**src/rtl/rsa_pkg.sv**
```systemverilog
// ============================================================================
//  Module      : rsa_pkg
//  Description : Shared types for the RSA private-exponent sequencer: the
//                controller state encoding and the result status codes.
//  Revision    : 1.0 - initial release
// ============================================================================
`default_nettype none

package rsa_pkg;

    // Controller states, in the order a normal run visits them.
    typedef enum logic [2:0] {
        IDLE    = 3'd0,
        ARG_CHK = 3'd1,
        GCD_RST = 3'd2,
        GCD_RUN = 3'd3,
        CHECK   = 3'd4,
        NORM    = 3'd5,
        DONE    = 3'd6
    } modinv_state_t;

    // Result codes presented alongside d_out.
    typedef enum logic [1:0] {
        OK          = 2'd0,
        NOT_COPRIME = 2'd1,
        BAD_ARG     = 2'd2,
        TIMEOUT     = 2'd3
    } modinv_status_t;

endpackage : rsa_pkg

`default_nettype wire

```
**src/rtl/mod_reduce_step.sv**
```systemverilog
// ============================================================================
//  Module      : mod_reduce_step
//  Description : One combinational normalisation step on a (WORD_WIDTH+1)-bit
//                signed accumulator: adds the modulus when negative, subtracts
//                it when >= modulus, otherwise flags the value as in range.
//  Revision    : 1.0 - initial release
// ============================================================================
`default_nettype none

module mod_reduce_step #(
    parameter int WORD_WIDTH = 32
) (
    input  logic signed [WORD_WIDTH:0]   i_acc,
    input  logic        [WORD_WIDTH-1:0] i_mod,
    output logic signed [WORD_WIDTH:0]   o_acc_next,
    output logic                         o_in_range
);

    // Modulus widened with a zero sign bit so it compares as a positive value.
    logic signed [WORD_WIDTH:0] w_mod_ext;
    assign w_mod_ext = $signed({1'b0, i_mod});

    // Pick one correction step; the extra bit keeps every result exact.
    always_comb begin
        o_acc_next = i_acc;
        o_in_range = 1'b0;
        if (i_acc < 0) begin
            o_acc_next = i_acc + w_mod_ext;
        end else if (i_acc >= w_mod_ext) begin
            o_acc_next = i_acc - w_mod_ext;
        end else begin
            o_in_range = 1'b1;
        end
    end

endmodule : mod_reduce_step

`default_nettype wire

```
**src/rtl/mod_inverse_ctrl.sv**
```systemverilog
// ============================================================================
//  Module      : mod_inverse_ctrl
//  Description : Computes d = e^-1 mod phi by sequencing an external extended
//                binary GCD engine, checking gcd == 1 and folding the Bezout
//                coefficient into [0, phi). Result leaves on valid/ready.
//                Optional watchdog enabled by defining MODINV_TIMEOUT_EN.
//  Revision    : 1.0 - initial release
// ============================================================================
`default_nettype none

module mod_inverse_ctrl
    import rsa_pkg::*;
#(
    parameter int WORD_WIDTH     = 32,
    parameter int TIMEOUT_CYCLES = 4096
) (
    input  logic                  clk,
    input  logic                  reset,
    input  logic                  start,
    input  logic [WORD_WIDTH-1:0] e_in,
    input  logic [WORD_WIDTH-1:0] phi_in,
    output logic                  busy,
    output logic                  out_valid,
    input  logic                  out_ready,
    output logic [WORD_WIDTH-1:0] d_out,
    output logic [1:0]            status,
    output logic                  gcd_reset,
    output logic                  gcd_enable,
    output logic [WORD_WIDTH-1:0] gcd_x,
    output logic [WORD_WIDTH-1:0] gcd_y,
    input  logic                  gcd_done,
    input  logic [WORD_WIDTH-1:0] gcd_result,
    input  logic [WORD_WIDTH-1:0] gcd_coeff_i
);

    // A watchdog limit below 2 leaves no room for even one engine cycle.
    if (TIMEOUT_CYCLES < 2) begin : g_timeout_range
        $error("mod_inverse_ctrl: TIMEOUT_CYCLES must be at least 2");
    end

    modinv_state_t              r_state;
    modinv_status_t             r_status;
    logic [WORD_WIDTH-1:0]      r_e;
    logic [WORD_WIDTH-1:0]      r_phi;
    logic [WORD_WIDTH-1:0]      r_d;
    logic signed [WORD_WIDTH:0] r_acc;
    logic                       r_busy;
    logic                       r_out_valid;
    logic                       r_gcd_enable;

    logic signed [WORD_WIDTH:0] w_acc_next;
    logic                       w_in_range;

    mod_reduce_step #(
        .WORD_WIDTH (WORD_WIDTH)
    ) u_reduce (
        .i_acc      (r_acc),
        .i_mod      (r_phi),
        .o_acc_next (w_acc_next),
        .o_in_range (w_in_range)
    );

`ifdef MODINV_TIMEOUT_EN
    localparam int                c_WD_W    = $clog2(TIMEOUT_CYCLES);
    localparam logic [c_WD_W-1:0] c_WD_LAST = c_WD_W'(TIMEOUT_CYCLES - 1);

    logic [c_WD_W-1:0] r_wdog;
    logic              w_timeout;

    assign w_timeout = ((r_state == GCD_RUN) || (r_state == NORM)) && (r_wdog == c_WD_LAST);

    // Watchdog: zeroed in GCD_RST so it starts at 0 on the first GCD_RUN cycle,
    // then advances only while waiting on the engine or normalising.
    always_ff @(posedge clk or negedge reset) begin
        if (!reset) begin
            r_wdog <= '0;
        end else if (r_state == GCD_RST) begin
            r_wdog <= '0;
        end else if ((r_state == GCD_RUN) || (r_state == NORM)) begin
            r_wdog <= r_wdog + 1'b1;
        end
    end
`endif

    // Engine reset follows the system reset and is also pulsed for the single
    // GCD_RST cycle so a stale done from a previous run can never be seen.
    assign gcd_reset  = reset & (r_state != GCD_RST);
    assign gcd_enable = r_gcd_enable;
    assign gcd_x      = r_e;
    assign gcd_y      = r_phi;
    assign busy       = r_busy;
    assign out_valid  = r_out_valid;
    assign d_out      = r_d;
    assign status     = r_status;

    // Main sequencer: capture, argument check, engine run, coprime check,
    // normalisation and result hand-off, all outputs registered.
    always_ff @(posedge clk or negedge reset) begin
        if (!reset) begin
            r_state      <= IDLE;
            r_status     <= OK;
            r_e          <= '0;
            r_phi        <= '0;
            r_d          <= '0;
            r_acc        <= '0;
            r_busy       <= 1'b0;
            r_out_valid  <= 1'b0;
            r_gcd_enable <= 1'b0;
        end else begin
            case (r_state)
                IDLE: begin
                    if (start) begin
                        r_e     <= e_in;
                        r_phi   <= phi_in;
                        r_busy  <= 1'b1;
                        r_state <= ARG_CHK;
                    end
                end
                ARG_CHK: begin
                    // Zero operands would hang the engine, so reject them here.
                    if ((r_e == '0) || (r_phi < WORD_WIDTH'(2)) || (r_e >= r_phi)) begin
                        r_status    <= BAD_ARG;
                        r_d         <= '0;
                        r_out_valid <= 1'b1;
                        r_state     <= DONE;
                    end else begin
                        r_state <= GCD_RST;
                    end
                end
                GCD_RST: begin
                    r_gcd_enable <= 1'b1;
                    r_state      <= GCD_RUN;
                end
                GCD_RUN: begin
`ifdef MODINV_TIMEOUT_EN
                    if (w_timeout) begin
                        r_gcd_enable <= 1'b0;
                        r_status     <= TIMEOUT;
                        r_d          <= '0;
                        r_out_valid  <= 1'b1;
                        r_state      <= DONE;
                    end else
`endif
                    if (gcd_done) begin
                        r_gcd_enable <= 1'b0;
                        r_state      <= CHECK;
                    end
                end
                CHECK: begin
                    if (gcd_result != WORD_WIDTH'(1)) begin
                        r_status    <= NOT_COPRIME;
                        r_d         <= '0;
                        r_out_valid <= 1'b1;
                        r_state     <= DONE;
                    end else begin
                        r_acc   <= {gcd_coeff_i[WORD_WIDTH-1], gcd_coeff_i};
                        r_state <= NORM;
                    end
                end
                NORM: begin
`ifdef MODINV_TIMEOUT_EN
                    if (w_timeout) begin
                        r_status    <= TIMEOUT;
                        r_d         <= '0;
                        r_out_valid <= 1'b1;
                        r_state     <= DONE;
                    end else
`endif
                    if (w_in_range) begin
                        r_d         <= r_acc[WORD_WIDTH-1:0];
                        r_status    <= OK;
                        r_out_valid <= 1'b1;
                        r_state     <= DONE;
                    end else begin
                        r_acc <= w_acc_next;
                    end
                end
                DONE: begin
                    // A start in the accept cycle is dropped: we are not in IDLE yet.
                    if (out_ready) begin
                        r_out_valid <= 1'b0;
                        r_busy      <= 1'b0;
                        r_state     <= IDLE;
                    end
                end
                default: begin
                    r_state <= IDLE;
                end
            endcase
        end
    end

endmodule : mod_inverse_ctrl

`default_nettype wire

```
**config.mk**
```make
export PLATFORM = asap7
export DESIGN_NAME = mod_inverse_ctrl
export DESIGN_NICKNAME = d
export VERILOG_FILES = /design/src/rtl/rsa_pkg.sv /design/src/rtl/mod_reduce_step.sv /design/src/rtl/mod_inverse_ctrl.sv
export SDC_FILE = /design/constraint.sdc
export NUM_CORES = 1
export LEC_CHECK = 0
export BUFFER_PORTS_ARGS = -buffer_cell BUFx3_ASAP7_75t_R
export CORE_UTILIZATION = 45
export CORNER = TC
export CTS_CLUSTER_SIZE = 12
export DETAILED_ROUTE_END_ITERATION = 6
export PLACE_DENSITY = 0.68
export SLEW_MARGIN = 40
export SYNTH_ARGS = -nofsm -noshare
export SYNTH_HDL_FRONTEND = slang
export SYNTH_SLANG_ARGS = --single-unit
```
**constraint.sdc**
```tcl
# times in ps, capacitances in fF
create_clock -name clk -period 1100 [get_ports clk]
set_input_delay 275 -clock clk [delete_from_list [all_inputs] [get_ports clk]]
set_output_delay 275 -clock clk [all_outputs]
set_load 5 [all_outputs]
```
==> metrics.txt, run 1 <==
# TYPE chip_impl_metric gauge
chip_impl_metric{name="cts_max_level",unit=""} 4
chip_impl_metric{name="die-area",unit="um^2"} 468.0
chip_impl_metric{name="gpl.final_weighted_congestion",unit=""} 0.6163
chip_impl_metric{name="cts.sinks",unit=""} 137
chip_impl_metric{name="synth.yosys.seq_area_share",unit=""} 0.2994
chip_impl_metric{name="via_count_of_the_first_global_routing_pass",unit=""} 12570
chip_impl_metric{name="wl_per_cell",unit="um"} 2.509
chip_impl_metric{name="netSwitchingFraction",unit=""} 0.4653
chip_impl_metric{name="remaining_drc_errors",unit=""} 0
chip_impl_metric{name="p_seq_frac",unit=""} 0.226
chip_impl_info{name="crit_path_top_delay_cell",value="BUFx4_ASAP7_75t_R"} 1
chip_impl_metric{name="cellInternalPower",unit="mW"} 0.9307
chip_impl_metric{name="power.total",unit="mW"} 1.741
chip_impl_metric{name="power.combinational.fraction",unit=""} 0.691
chip_impl_metric{name="syn_avg_cell_area",unit="um^2"} 0.1277
chip_impl_metric{name="coreArea",unit="um^2"} 381.1
chip_impl_metric{name="core.rowCount",unit=""} 72
chip_impl_metric{name="timing.final.hold_violations",unit=""} 0
chip_impl_metric{name="vdd.ir_drop.worst",unit="mV"} 2.196
chip_impl_metric{name="fin_setup_tns",unit="ps"} 0
chip_impl_metric{name="yosys.cell_types.count",unit=""} 50
chip_impl_info{name="endpoint",value="gcd_reset"} 1
chip_impl_metric{name="share_clk_of_total_power",unit=""} 0.083
chip_impl_info{name="worst_setup_path_startpoint",value="reset"} 1
chip_impl_metric{name="max_clock_freq",unit="GHz"} 1.517
chip_impl_metric{name="r2r_setup_slack",unit="ps"} 516
chip_impl_metric{name="buffer_ports.inserted",unit=""} 234
chip_impl_metric{name="fillerInstances",unit=""} 2119
chip_impl_metric{name="cp.arrival",unit="ps"} 384
chip_impl_info{name="most_frequent_cells_in_the_layout",value="242 x BUFx3_ASAP7_75t_R, 149 x INVx1_ASAP7_75t_R, 137 x DFFASRHQNx1_ASAP7_75t_R, 137 x TIEHIx1_ASAP7_75t_R, 133 x AO21x1_ASAP7_75t_R"} 1
chip_impl_info{name="rsz0062_at_grt",value="false"} 1
chip_impl_metric{name="final_layout_size_suffix_gt1_frac",unit=""} 0.4016
chip_impl_metric{name="final_hold_slack",unit="ps"} 55.91
chip_impl_metric{name="floorplan.io_pins",unit=""} 235
chip_impl_info{name="r2r-end",value="d_out[2]"} 1
chip_impl_metric{name="leakage",unit="nW"} 153.9
chip_impl_metric{name="netlist_instances",unit=""} 1358
chip_impl_metric{name="max-clock-path-buffers",unit=""} 2
chip_impl_info{name="holdCritPathClass",value="flip-flop to flip-flop"} 1
chip_impl_metric{name="slew_headroom",unit=""} 0.4232
chip_impl_metric{name="power_density",unit="mW/mm^2"} 8559
chip_impl_metric{name="number_of_antenna_cells_inserted",unit=""} 0
chip_impl_metric{name="count_of_instances_resized_after_the_clock_tree_is_built",unit=""} 0
chip_impl_metric{name="gr-total-overflow",unit=""} 0
chip_impl_info{name="clock_tree.root_cell",value="BUFx4_ASAP7_75t_R"} 1
chip_impl_info{name="outcome",value="finished, final reports clean"} 1
chip_impl_metric{name="async_reset_ff_frac",unit=""} 1.000
chip_impl_metric{name="yosysWarningCount",unit=""} 1
chip_impl_metric{name="post_drt_via_cell_ratio",unit=""} 7.758
chip_impl_metric{name="synth.cell_area",unit="um^2"} 173.5
chip_impl_metric{name="global_route_wire_length_before_repair",unit="um"} 6861
chip_impl_metric{name="stdcell_area",unit="um^2"} 203.4
chip_impl_metric{name="timing_worst_slew_pin_value",unit="ps"} 184.6
chip_impl_metric{name="finalSetupViolations",unit=""} 0
chip_impl_metric{name="slew_violations",unit=""} 0
chip_impl_info{name="crit_chain",value="BUFx4 -> OA21x2 -> BUFx3"} 1
chip_impl_metric{name="dp_hpwl",unit="um"} 3612
chip_impl_metric{name="critical_path.max_fanout",unit=""} 27
chip_impl_info{name="crit-reg2reg-launch",value="gcd_y[1]"} 1
chip_impl_metric{name="routed_wl",unit="um"} 4567
chip_impl_metric{name="dr.pass1.iters",unit=""} 4
chip_impl_metric{name="post_cts_hold_buffers",unit=""} 0
chip_impl_metric{name="die_height",unit="um"} 21.63
chip_impl_info{name="cts_tree",value="done"} 1
chip_impl_metric{name="period_needed",unit="ps"} 659.0
chip_impl_metric{name="cts_setup_buffers",unit=""} 0
chip_impl_info{name="worstSetupEndpointType",value="output port"} 1
chip_impl_metric{name="pin_count_of_the_biggest_net_entering_global_routing",unit=""} 79
chip_impl_metric{name="initialDrtViolationCount",unit=""} 424
chip_impl_metric{name="number_of_nets_in_the_final_layout",unit=""} 1800
chip_impl_metric{name="layout-area-overhead-vs-synth",unit="%"} 17.26
chip_impl_metric{name="synth.ff_latch_count",unit=""} 137
chip_impl_metric{name="die_x",unit="um"} 21.63
chip_impl_metric{name="combined_global_route_utilization_of_all_metal_layers",unit=""} 0.1171
chip_impl_metric{name="worst_setup_hold_path_clk_slew",unit="ps"} 15
chip_impl_metric{name="required",unit="ps"} 825
chip_impl_metric{name="postPlaceCellArea",unit="um^2"} 197.0
chip_impl_metric{name="final_min_period_over_clock_period",unit=""} 0.5991
chip_impl_metric{name="clock_skew",unit="ps"} 5.868
chip_impl_metric{name="drtAntennaViolNets",unit=""} 0
chip_impl_metric{name="power.net_switching",unit="mW"} 0.8101
chip_impl_info{name="origin_of_the_worst_min_delay_path",value="d_out[12]"} 1
chip_impl_info{name="setup.worst_path.start_class",value="input port"} 1
chip_impl_info{name="synth_ff_type",value="DFFASRHQNx1_ASAP7_75t_R"} 1
chip_impl_metric{name="floorplan.initialDensity",unit=""} 0.4552
chip_impl_metric{name="total_vias_in_the_final_route",unit=""} 14120
chip_impl_metric{name="max-cap-violations",unit=""} 0
chip_impl_metric{name="cts-buffers-inserted",unit=""} 17
chip_impl_metric{name="worst_path_largest_cell_delay",unit="ps"} 42
chip_impl_info{name="layout.cells.most_common",value="BUFx3_ASAP7_75t_R"} 1
chip_impl_metric{name="worstRegToRegCells",unit=""} 13
chip_impl_info{name="worstSetupPathType",value="input port to output port"} 1
chip_impl_metric{name="clkLatencyLatePin",unit="ps"} 88
==> through the flow <==
step | cells | setup WS [ps] | util
3_5_place_dp | 1786 | 365.2 | 0.5169
4_1_cts | 1816 | 405.3 | 0.5301
2_1_floorplan | 1494 | 516.5 | -
5_1_grt | 1820 | 437.5 | 0.5338
6_report | 1820 | 441.0 | 0.5338
3_3_place_gp | 1784 | 370.4 | 0.5156
==> area by class of cell <==
cell class,count,area [um^2],area share
clock inverters,5,0.3937,0.001935
clock buffers,25,4.651,0.02287
well taps,144,4.199,0.02064
tie cells,137,5.992,0.02946
inverters,150,6.576,0.03233
repair buffers,251,23.39,0.1150
flip-flops and latches,137,51.93,0.2553
multi-input cells,971,106.3,0.5225
==> logic make-up after synthesis <==
kind of cell | Yosys count | share of synthesized area
AO/OA/AOI/OAI | 416 | 0.2723
XOR/XNOR | 71 | 0.06598
adder cells (fa/ha/maj) | 52 | 0.04017
buffers and inverters | 249 | 0.08775
flip-flops | 137 | 0.2994
other | 1 | 0.0002521
AND/OR/NAND/NOR | 432 | 0.2342
==> power by group through the flow <==
stage / clock network [mW] / registers, mW / logic (mW)
after floorplan: 0 / 0.307 / 1.11
after global routing: 0.152 / 0.401 / 1.25
final: 0.145 / 0.393 / 1.20
after detailed placement: 0 / 0.395 / 1.19
after global placement: 0 / 0.393 / 1.18
after CTS: 0.147 / 0.391 / 1.19
==> state kept, by name, summed over array words and instances (netlist names) <==
signal,flops
busy,1
d_out,32
gcd_enable,1
gcd_x,32
gcd_y,32
out_valid,1
r_acc,33
r_state,3
status,2
==> worst min-delay path by stage <==
stage	endpoint	slack (ps)	cells past startpoint
finish	d_out[12]	56	1
floorplan	status[0]	55	1
detailed placement	d_out[12]	57	1
global route	d_out[12]	57	1
CTS	d_out[12]	57	1
global placement	d_out[12]	57	1
==> worst max-delay path, delay by kind of cell <==
kind / cells / cell delay [ps]
AOI/OAI and AO/OA: 1 / 33
buffers and inverters: 2 / 66
==> synthesized netlist by cell type (29+ instances only) <==
library cell             instances  area [um^2]
OA211x2_ASAP7_75t_R             52        6.065
MAJx2_ASAP7_75t_R               50        6.561
OA21x2_ASAP7_75t_R              59        6.022
AND2x2_ASAP7_75t_R              74        6.474
INVx1_ASAP7_75t_R              149        6.517
XNOR2x2_ASAP7_75t_R             58        9.302
DFFASRHQNx1_ASAP7_75t_R        137        51.93
NAND2x1_ASAP7_75t_R             42        3.674
NOR2x1_ASAP7_75t_R              89        7.786
OR3x1_ASAP7_75t_R               36        3.149
OR5x1_ASAP7_75t_R               37        4.316
AO21x1_ASAP7_75t_R             133        11.63
OAI21x1_ASAP7_75t_R             54        6.299
OR2x2_ASAP7_75t_R               56        4.899
BUFx2_ASAP7_75t_R               81        5.905
AND3x1_ASAP7_75t_R              29        2.537
==> per-layer routing <==
metal,vias to the layer above,track usage,wire (um)
M7,-,0,0
M6,0,0,0
M5,2,0.02631,118
M4,125,0.03244,445
M3,903,0.2247,2139
M2,7828,0.2903,1864
M1,5262,-,-
(Power assumes the default switching activity.)
==> run 2: changes to the inputs <==
PLACE_DENSITY = 0.7   (was 0.68)
clock period = 570 ps   (was 1100 ps; I/O delays follow)
==> run 2 against run 1 <==
Effect of this change: register-to-register slack worse by 460 ps; critical path depth rose by 8; sequential power increased by 79%; sequential share of layout area down 0.097 points; via count rose by 1.1%; clock power grew 100%; sequential cell count unchanged; die area stayed put; non-clock buffer count increased by 19; critical endpoint is now d_out[5]; largest power group unchanged.
==> metrics.txt, run 2 (synthesis results as in run 1) <==
# TYPE chip_impl_metric gauge
chip_impl_metric{name="drtAntennaViolNets",unit=""} 0
chip_impl_info{name="grt.busiest_layer",value="M2"} 1
chip_impl_metric{name="final_layout_size_suffix_gt1_frac",unit=""} 0.4090
chip_impl_metric{name="power.total",unit="mW"} 3.395
chip_impl_metric{name="timing.final.hold_violations",unit=""} 0
chip_impl_metric{name="grt.m4_usage",unit=""} 0.03538
chip_impl_metric{name="fin_setup_tns",unit="ps"} 0
chip_impl_metric{name="pin_count_of_the_biggest_net_entering_global_routing",unit=""} 88
chip_impl_metric{name="stdcell_area",unit="um^2"} 204.2
chip_impl_metric{name="vdd.ir_drop.worst",unit="mV"} 4.431
chip_impl_metric{name="coreArea",unit="um^2"} 381.1
chip_impl_metric{name="worst_path_largest_cell_delay",unit="ps"} 93
chip_impl_metric{name="cts_max_level",unit=""} 4
chip_impl_metric{name="number_of_nets_in_the_final_layout",unit=""} 1819
chip_impl_metric{name="die_x",unit="um"} 21.63
chip_impl_metric{name="gr-total-overflow",unit=""} 0
chip_impl_metric{name="die-area",unit="um^2"} 468.0
chip_impl_metric{name="cts_setup_buffers",unit=""} 0
chip_impl_metric{name="postPlaceCellArea",unit="um^2"} 198.8
chip_impl_info{name="crit_chain",value="XNOR2x1 -> AND2x4 -> AND3x2 -> OR5x1 -> AO211x2 -> AND4x2 -> OAI21x1 -> AND2x4 -> AND3x1 -> BUFx3 -> OAI21x1"} 1
chip_impl_metric{name="routed_wl",unit="um"} 4616
chip_impl_metric{name="total_vias_in_the_final_route",unit=""} 14280
chip_impl_metric{name="power_density",unit="mW/mm^2"} 16630
chip_impl_metric{name="final_hold_slack",unit="ps"} 56.40
chip_impl_metric{name="clock_skew",unit="ps"} 6.044
chip_impl_info{name="rsz0062_at_grt",value="false"} 1
chip_impl_metric{name="post_drt_via_cell_ratio",unit=""} 7.757
chip_impl_metric{name="clkLatencyLatePin",unit="ps"} 87
chip_impl_metric{name="floorplan.initialDensity",unit=""} 0.4552
chip_impl_info{name="outcome",value="finished, final reports clean"} 1
chip_impl_metric{name="cts-buffers-inserted",unit=""} 17
chip_impl_metric{name="worst_setup_hold_path_clk_slew",unit="ps"} 14
chip_impl_metric{name="cp.arrival",unit="ps"} 577
chip_impl_metric{name="count_of_instances_resized_after_the_clock_tree_is_built",unit=""} 0
chip_impl_metric{name="post_cts_hold_buffers",unit=""} 0
chip_impl_info{name="clock_tree.root_cell",value="BUFx4_ASAP7_75t_R"} 1
chip_impl_metric{name="buffer_ports.inserted",unit=""} 234
chip_impl_metric{name="finalSetupViolations",unit=""} 0
chip_impl_metric{name="period_needed",unit="ps"} 514.2
chip_impl_metric{name="number_of_antenna_cells_inserted",unit=""} 0
chip_impl_metric{name="cts.sinks",unit=""} 137
chip_impl_metric{name="via_count_of_the_first_global_routing_pass",unit=""} 12930
chip_impl_metric{name="remaining_drc_errors",unit=""} 0
chip_impl_metric{name="globalRoutem3Util",unit=""} 0.2278
chip_impl_metric{name="layout-area-overhead-vs-synth",unit="%"} 17.70
chip_impl_info{name="setup.worst_path.start_class",value="flip-flop"} 1
chip_impl_metric{name="gpl.final_weighted_congestion",unit=""} 0.6232
chip_impl_metric{name="required",unit="ps"} 633
chip_impl_metric{name="leakage",unit="nW"} 153.5
chip_impl_metric{name="max_clock_freq",unit="GHz"} 1.945
chip_impl_metric{name="global_route_wire_length_before_repair",unit="um"} 6969
chip_impl_info{name="holdCritPathClass",value="flip-flop to flip-flop"} 1
chip_impl_metric{name="dp_hpwl",unit="um"} 3722
chip_impl_metric{name="final_min_period_over_clock_period",unit=""} 0.9021
chip_impl_metric{name="max-clock-path-buffers",unit=""} 2
chip_impl_metric{name="grt_util_m2",unit=""} 0.2901
chip_impl_info{name="worstSetupEndpointType",value="flip-flop"} 1
chip_impl_info{name="layout.cells.most_common",value="BUFx3_ASAP7_75t_R"} 1
chip_impl_metric{name="max-cap-violations",unit=""} 0
chip_impl_info{name="worstSetupPathType",value="flip-flop to flip-flop"} 1
chip_impl_metric{name="critical_path.max_fanout",unit=""} 34
chip_impl_metric{name="wl_per_cell",unit="um"} 2.507
chip_impl_info{name="cts_tree",value="done"} 1
chip_impl_metric{name="timing_worst_slew_pin_value",unit="ps"} 185.9
chip_impl_info{name="most_frequent_cells_in_the_layout",value="266 x BUFx3_ASAP7_75t_R, 149 x INVx1_ASAP7_75t_R, 137 x DFFASRHQNx1_ASAP7_75t_R, 137 x TIEHIx1_ASAP7_75t_R, 133 x AO21x1_ASAP7_75t_R"} 1
chip_impl_info{name="registers.top_by_ff_count",value="r_acc"} 1
chip_impl_metric{name="slew_violations",unit=""} 0
chip_impl_metric{name="dr.pass1.iters",unit=""} 6
chip_impl_metric{name="slew_headroom",unit=""} 0.4191
chip_impl_metric{name="initialDrtViolationCount",unit=""} 340
chip_impl_metric{name="core.rowCount",unit=""} 72
chip_impl_metric{name="die_height",unit="um"} 21.63
chip_impl_metric{name="fin_util",unit=""} 0.5358
chip_impl_metric{name="combined_global_route_utilization_of_all_metal_layers",unit=""} 0.1185
chip_impl_metric{name="largest_register_ffs",unit=""} 33
chip_impl_info{name="crit_path_top_delay_cell",value="DFFASRHQNx1_ASAP7_75t_R"} 1
chip_impl_metric{name="floorplan.io_pins",unit=""} 235
## run 2: changes by cell type in the layout (fill, tap and decap cells not counted), sizes merged
cell / before / now
BUF: 276 / 298
INV: 155 / 154
## run 2: layout make-up
class,instances,area [um^2]
multi-input cells,971,106.3
well taps,144,4.199
repair buffers,270,23.81
inverters,150,6.576
flip-flops and latches,137,51.93
fillers,2117,176.9
tie cells,137,5.992
clock inverters,4,0.2916
clock buffers,28,5.103
## run 2: critical path: cells and delay by family (launching register included)
| family | cells | cell delay [ps] |
|---|---|---|
| buf+inv | 1 | 53 |
| compound gates | 3 | 75 |
| xor+xnor | 1 | 54 |
| flops | 1 | 93 |
| simple gates | 6 | 194 |
## run 2: final timing paths
kind	from	to	slack, ps	depth (start not counted)
max	r_acc[15]	d_out[5]	56	11
min	d_out[6]	d_out[6]	56	1
max reg2reg	r_acc[15]	d_out[5]	56	11
min reg2reg	d_out[6]	d_out[6]	56	1
max in group asynchronous	reset	gcd_y[8]	394	2
min in group asynchronous	reset	gcd_x[3]	58	1
## run 2: routing by layer
layer / part of all wire / routed length (um) / vias up
M5: 0.027 / 124 / 2
M2: 0.39 / 1799 / 7817
M6: 0.00022 / 1 / 0
M4: 0.12 / 556 / 137
M7: 0 / 0 / -
M1: - / - / 5306
M3: 0.46 / 2135 / 1019
## run 2: through the flow
stage                     worst slack [ps]  std cells
after CTS                            67.84       1841
after floorplan                      91.31       1494
after global placement               51.41       1809
after detailed placement             46.56       1809
final                                55.78       1841
after global routing                 45.19       1841
## run 2: report_power, final
group	total (mW)	switching, mW	internal, mW
clock	0.294	0.111	0.183
sequential	0.702	0.236	0.466
combinational	2.40	1.22	1.18
==> run 3: changes to the inputs <==
CELL_PAD_IN_SITES_DETAIL_PLACEMENT = 1   (was default)
CELL_PAD_IN_SITES_GLOBAL_PLACEMENT = 2   (was default)
CORE_UTILIZATION = 34   (was 45)
PLACE_DENSITY = default   (was 0.7)
PLACE_DENSITY_LB_ADDON = 0.1   (was default)
==> run 3 against run 2 <==
Effect of this change: worst setup slack improved by 11 ps; total power rose by 3.4%; hold slack got worse by 0.50 ps; cell area rose by 1.5%; non-clock buffer count rose by 4; clock skew rose by 2.5 ps; critical path depth did not move; first-iteration DRC count fell by 17%; sequential power barely moved; critical path type unchanged.
==> metrics.txt, run 3 (synthesis results as in run 1) <==
# TYPE chip_impl_metric gauge
chip_impl_info{name="outcome",value="finished, final reports clean"} 1
chip_impl_metric{name="seqCellArea",unit="um^2"} 51.93
chip_impl_metric{name="dr.pass1.iters",unit=""} 4
chip_impl_metric{name="drtAntennaViolNets",unit=""} 0
chip_impl_metric{name="core.rowCount",unit=""} 83
chip_impl_metric{name="max_clock_freq",unit="GHz"} 1.987
chip_impl_info{name="cts_tree",value="done"} 1
chip_impl_metric{name="timing.final.hold_violations",unit=""} 0
chip_impl_info{name="origin_of_the_worst_min_delay_path",value="d_out[8]"} 1
chip_impl_info{name="worst_setup_path_startpoint",value="r_acc[15]"} 1
chip_impl_metric{name="cts.sinks",unit=""} 137
chip_impl_metric{name="buffer_ports.inserted",unit=""} 234
chip_impl_metric{name="fillerInstances",unit=""} 3251
chip_impl_metric{name="die_height",unit="um"} 24.59
chip_impl_metric{name="required",unit="ps"} 628
chip_impl_metric{name="cts_max_level",unit=""} 4
chip_impl_info{name="most_frequent_cells_in_the_layout",value="266 x BUFx3_ASAP7_75t_R, 149 x INVx1_ASAP7_75t_R, 137 x DFFASRHQNx1_ASAP7_75t_R, 137 x TIEHIx1_ASAP7_75t_R, 133 x AO21x1_ASAP7_75t_R"} 1
chip_impl_metric{name="gpl.final_weighted_congestion",unit=""} 0.5948
chip_impl_metric{name="count_of_instances_resized_after_the_clock_tree_is_built",unit=""} 0
chip_impl_metric{name="layout-area-overhead-vs-synth",unit="%"} 19.47
chip_impl_info{name="registers.top_by_ff_count",value="r_acc"} 1
chip_impl_info{name="crit-reg2reg-launch",value="r_acc[15]"} 1
chip_impl_metric{name="max-cap-violations",unit=""} 0
chip_impl_metric{name="floorplan.io_pins",unit=""} 235
chip_impl_metric{name="global_route_wire_length_before_repair",unit="um"} 7898
chip_impl_metric{name="slew_headroom",unit=""} 0.3854
chip_impl_metric{name="final_hold_slack",unit="ps"} 55.90
chip_impl_metric{name="fin_util",unit=""} 0.4107
chip_impl_metric{name="cp.arrival",unit="ps"} 562
chip_impl_metric{name="die-area",unit="um^2"} 604.5
chip_impl_metric{name="clock_skew",unit="ps"} 8.558
chip_impl_metric{name="pin_count_of_the_biggest_net_entering_global_routing",unit=""} 73
chip_impl_metric{name="timing_worst_slew_pin_value",unit="ps"} 196.7
chip_impl_metric{name="max-clock-path-buffers",unit=""} 2
chip_impl_info{name="clock_tree.root_cell",value="BUFx8_ASAP7_75t_R"} 1
chip_impl_metric{name="worst_setup_hold_path_clk_slew",unit="ps"} 12
chip_impl_metric{name="routed_wl",unit="um"} 5372
chip_impl_info{name="worstSetupEndpointType",value="flip-flop"} 1
chip_impl_metric{name="cts-buffers-inserted",unit=""} 17
chip_impl_metric{name="gr-total-overflow",unit=""} 0
chip_impl_metric{name="leakage",unit="nW"} 157.9
chip_impl_metric{name="clkLatencyLatePin",unit="ps"} 84
chip_impl_metric{name="floorplan.initialDensity",unit=""} 0.3438
chip_impl_metric{name="total_vias_in_the_final_route",unit=""} 14290
chip_impl_info{name="rsz0062_at_grt",value="false"} 1
chip_impl_metric{name="initialDrtViolationCount",unit=""} 281
chip_impl_metric{name="dpl_ws",unit="ps"} 52.75
chip_impl_metric{name="cts_setup_buffers",unit=""} 0
chip_impl_info{name="worstSetupPathType",value="flip-flop to flip-flop"} 1
chip_impl_metric{name="number_of_antenna_cells_inserted",unit=""} 0
chip_impl_metric{name="final_layout_size_suffix_gt1_frac",unit=""} 0.4103
chip_impl_metric{name="critical_path.max_fanout",unit=""} 23
chip_impl_metric{name="finalSetupViolations",unit=""} 0
chip_impl_metric{name="number_of_nets_in_the_final_layout",unit=""} 1823
chip_impl_info{name="r2r-end",value="d_out[26]"} 1
chip_impl_metric{name="area_occupied_by_multi_input_gates",unit="um^2"} 106.3
chip_impl_info{name="worst_hold_path.endpoint",value="d_out[8]"} 1
chip_impl_metric{name="post_cts_hold_buffers",unit=""} 0
chip_impl_metric{name="final_min_period_over_clock_period",unit=""} 0.8828
chip_impl_metric{name="wl_per_cell",unit="um"} 2.877
chip_impl_metric{name="via_count_of_the_first_global_routing_pass",unit=""} 13100
chip_impl_info{name="layout.cells.most_common",value="BUFx3_ASAP7_75t_R"} 1
chip_impl_metric{name="dp_hpwl",unit="um"} 4355
chip_impl_metric{name="vdd.ir_drop.worst",unit="mV"} 4.164
chip_impl_metric{name="worstRegToRegCells",unit=""} 11
chip_impl_metric{name="combined_global_route_utilization_of_all_metal_layers",unit=""} 0.1062
chip_impl_metric{name="period_needed",unit="ps"} 503.2
chip_impl_metric{name="largest_register_ffs",unit=""} 33
chip_impl_metric{name="post-place-cells",unit=""} 1835
chip_impl_metric{name="post_drt_via_cell_ratio",unit=""} 7.653
chip_impl_metric{name="fin_setup_tns",unit="ps"} 0
chip_impl_metric{name="timing.final.ws_setup",unit="ps"} 66.81
chip_impl_metric{name="die_x",unit="um"} 24.59
chip_impl_info{name="setup.worst_path.start_class",value="flip-flop"} 1
chip_impl_metric{name="r2r_setup_slack",unit="ps"} 67
chip_impl_metric{name="power_density",unit="mW/mm^2"} 16940
chip_impl_info{name="holdCritPathClass",value="flip-flop to flip-flop"} 1
chip_impl_metric{name="slew_violations",unit=""} 0
chip_impl_metric{name="whs_path_depth",unit=""} 1
chip_impl_metric{name="coreArea",unit="um^2"} 504.6
chip_impl_metric{name="remaining_drc_errors",unit=""} 0
chip_impl_metric{name="final_cell_count_no_fill",unit=""} 1867
[run 3: changes by cell type in the layout (fill, tap and decap cells not counted), moves of 2 or more]
| cell | change |
|---|---|
| BUFx10_ASAP7_75t_R | -17 |
| BUFx16f_ASAP7_75t_R | +16 |
| BUFx6f_ASAP7_75t_R | +2 |
| BUFx8_ASAP7_75t_R | -2 |
| INVx4_ASAP7_75t_R | +5 |
[run 3: layer usage]
layer	vias up	wire, um	global-route usage
M6	0	0	0
M7	-	0	0
M5	0	113	0.02314
M4	110	409	0.03605
M3	705	2393	0.1941
M2	8160	2455	0.2685
M1	5314	-	-
[run 3: worst max-delay path, stage by stage (launching register included)]
cell and delay [ps]:
DFFASRHQNx1_ASAP7_75t_R 93, XNOR2x1_ASAP7_75t_R 50, AND2x4_ASAP7_75t_R 34, AND3x2_ASAP7_75t_R 20
OR5x1_ASAP7_75t_R 48, AO211x2_ASAP7_75t_R 26, AND4x2_ASAP7_75t_R 24, OAI21x1_ASAP7_75t_R 30
NAND2x2_ASAP7_75t_R 37, BUFx6f_ASAP7_75t_R 39, OR5x1_ASAP7_75t_R 55, OAI21x1_ASAP7_75t_R 10
[run 3: metrics by stage]
stage,area (um^2),total power [mW]
after floorplan,179.4,2.727
after global placement,199.9,3.138
after detailed placement,200.4,3.149
after CTS,207.2,3.523
after global routing,207.2,3.651
final,207.2,3.511
[run 3: cell type report]
class	instances	share of cell area
Inverter	150	0.03173
Multi-Input combinational cell	971	0.5128
Sequential cell	137	0.2506
Clock inverter	9	0.003729
Clock buffer	23	0.02948
Timing Repair Buffer	274	0.1194
Tie cell	137	0.02892
Tap cell	166	0.02336
[run 3: how the worst max path moves through the flow]
stage                           end  slack (ps)  cells past startpoint
after floorplan           d_out[10]          91                     14
after global placement    r_acc[29]          59                     10
after detailed placement  r_acc[29]          53                     10
after CTS                 r_acc[29]          69                     13
after global routing      r_acc[29]          50                     11
final                     d_out[26]          67                     11
[run 3: power by group]
part	leakage [nW]	internal, mW	total (mW)	switching [mW]
logic	124	1.18	2.44	1.26
registers	23.3	0.467	0.701	0.235
clock network	10.4	0.231	0.367	0.136
total	158	1.88	3.51	1.63
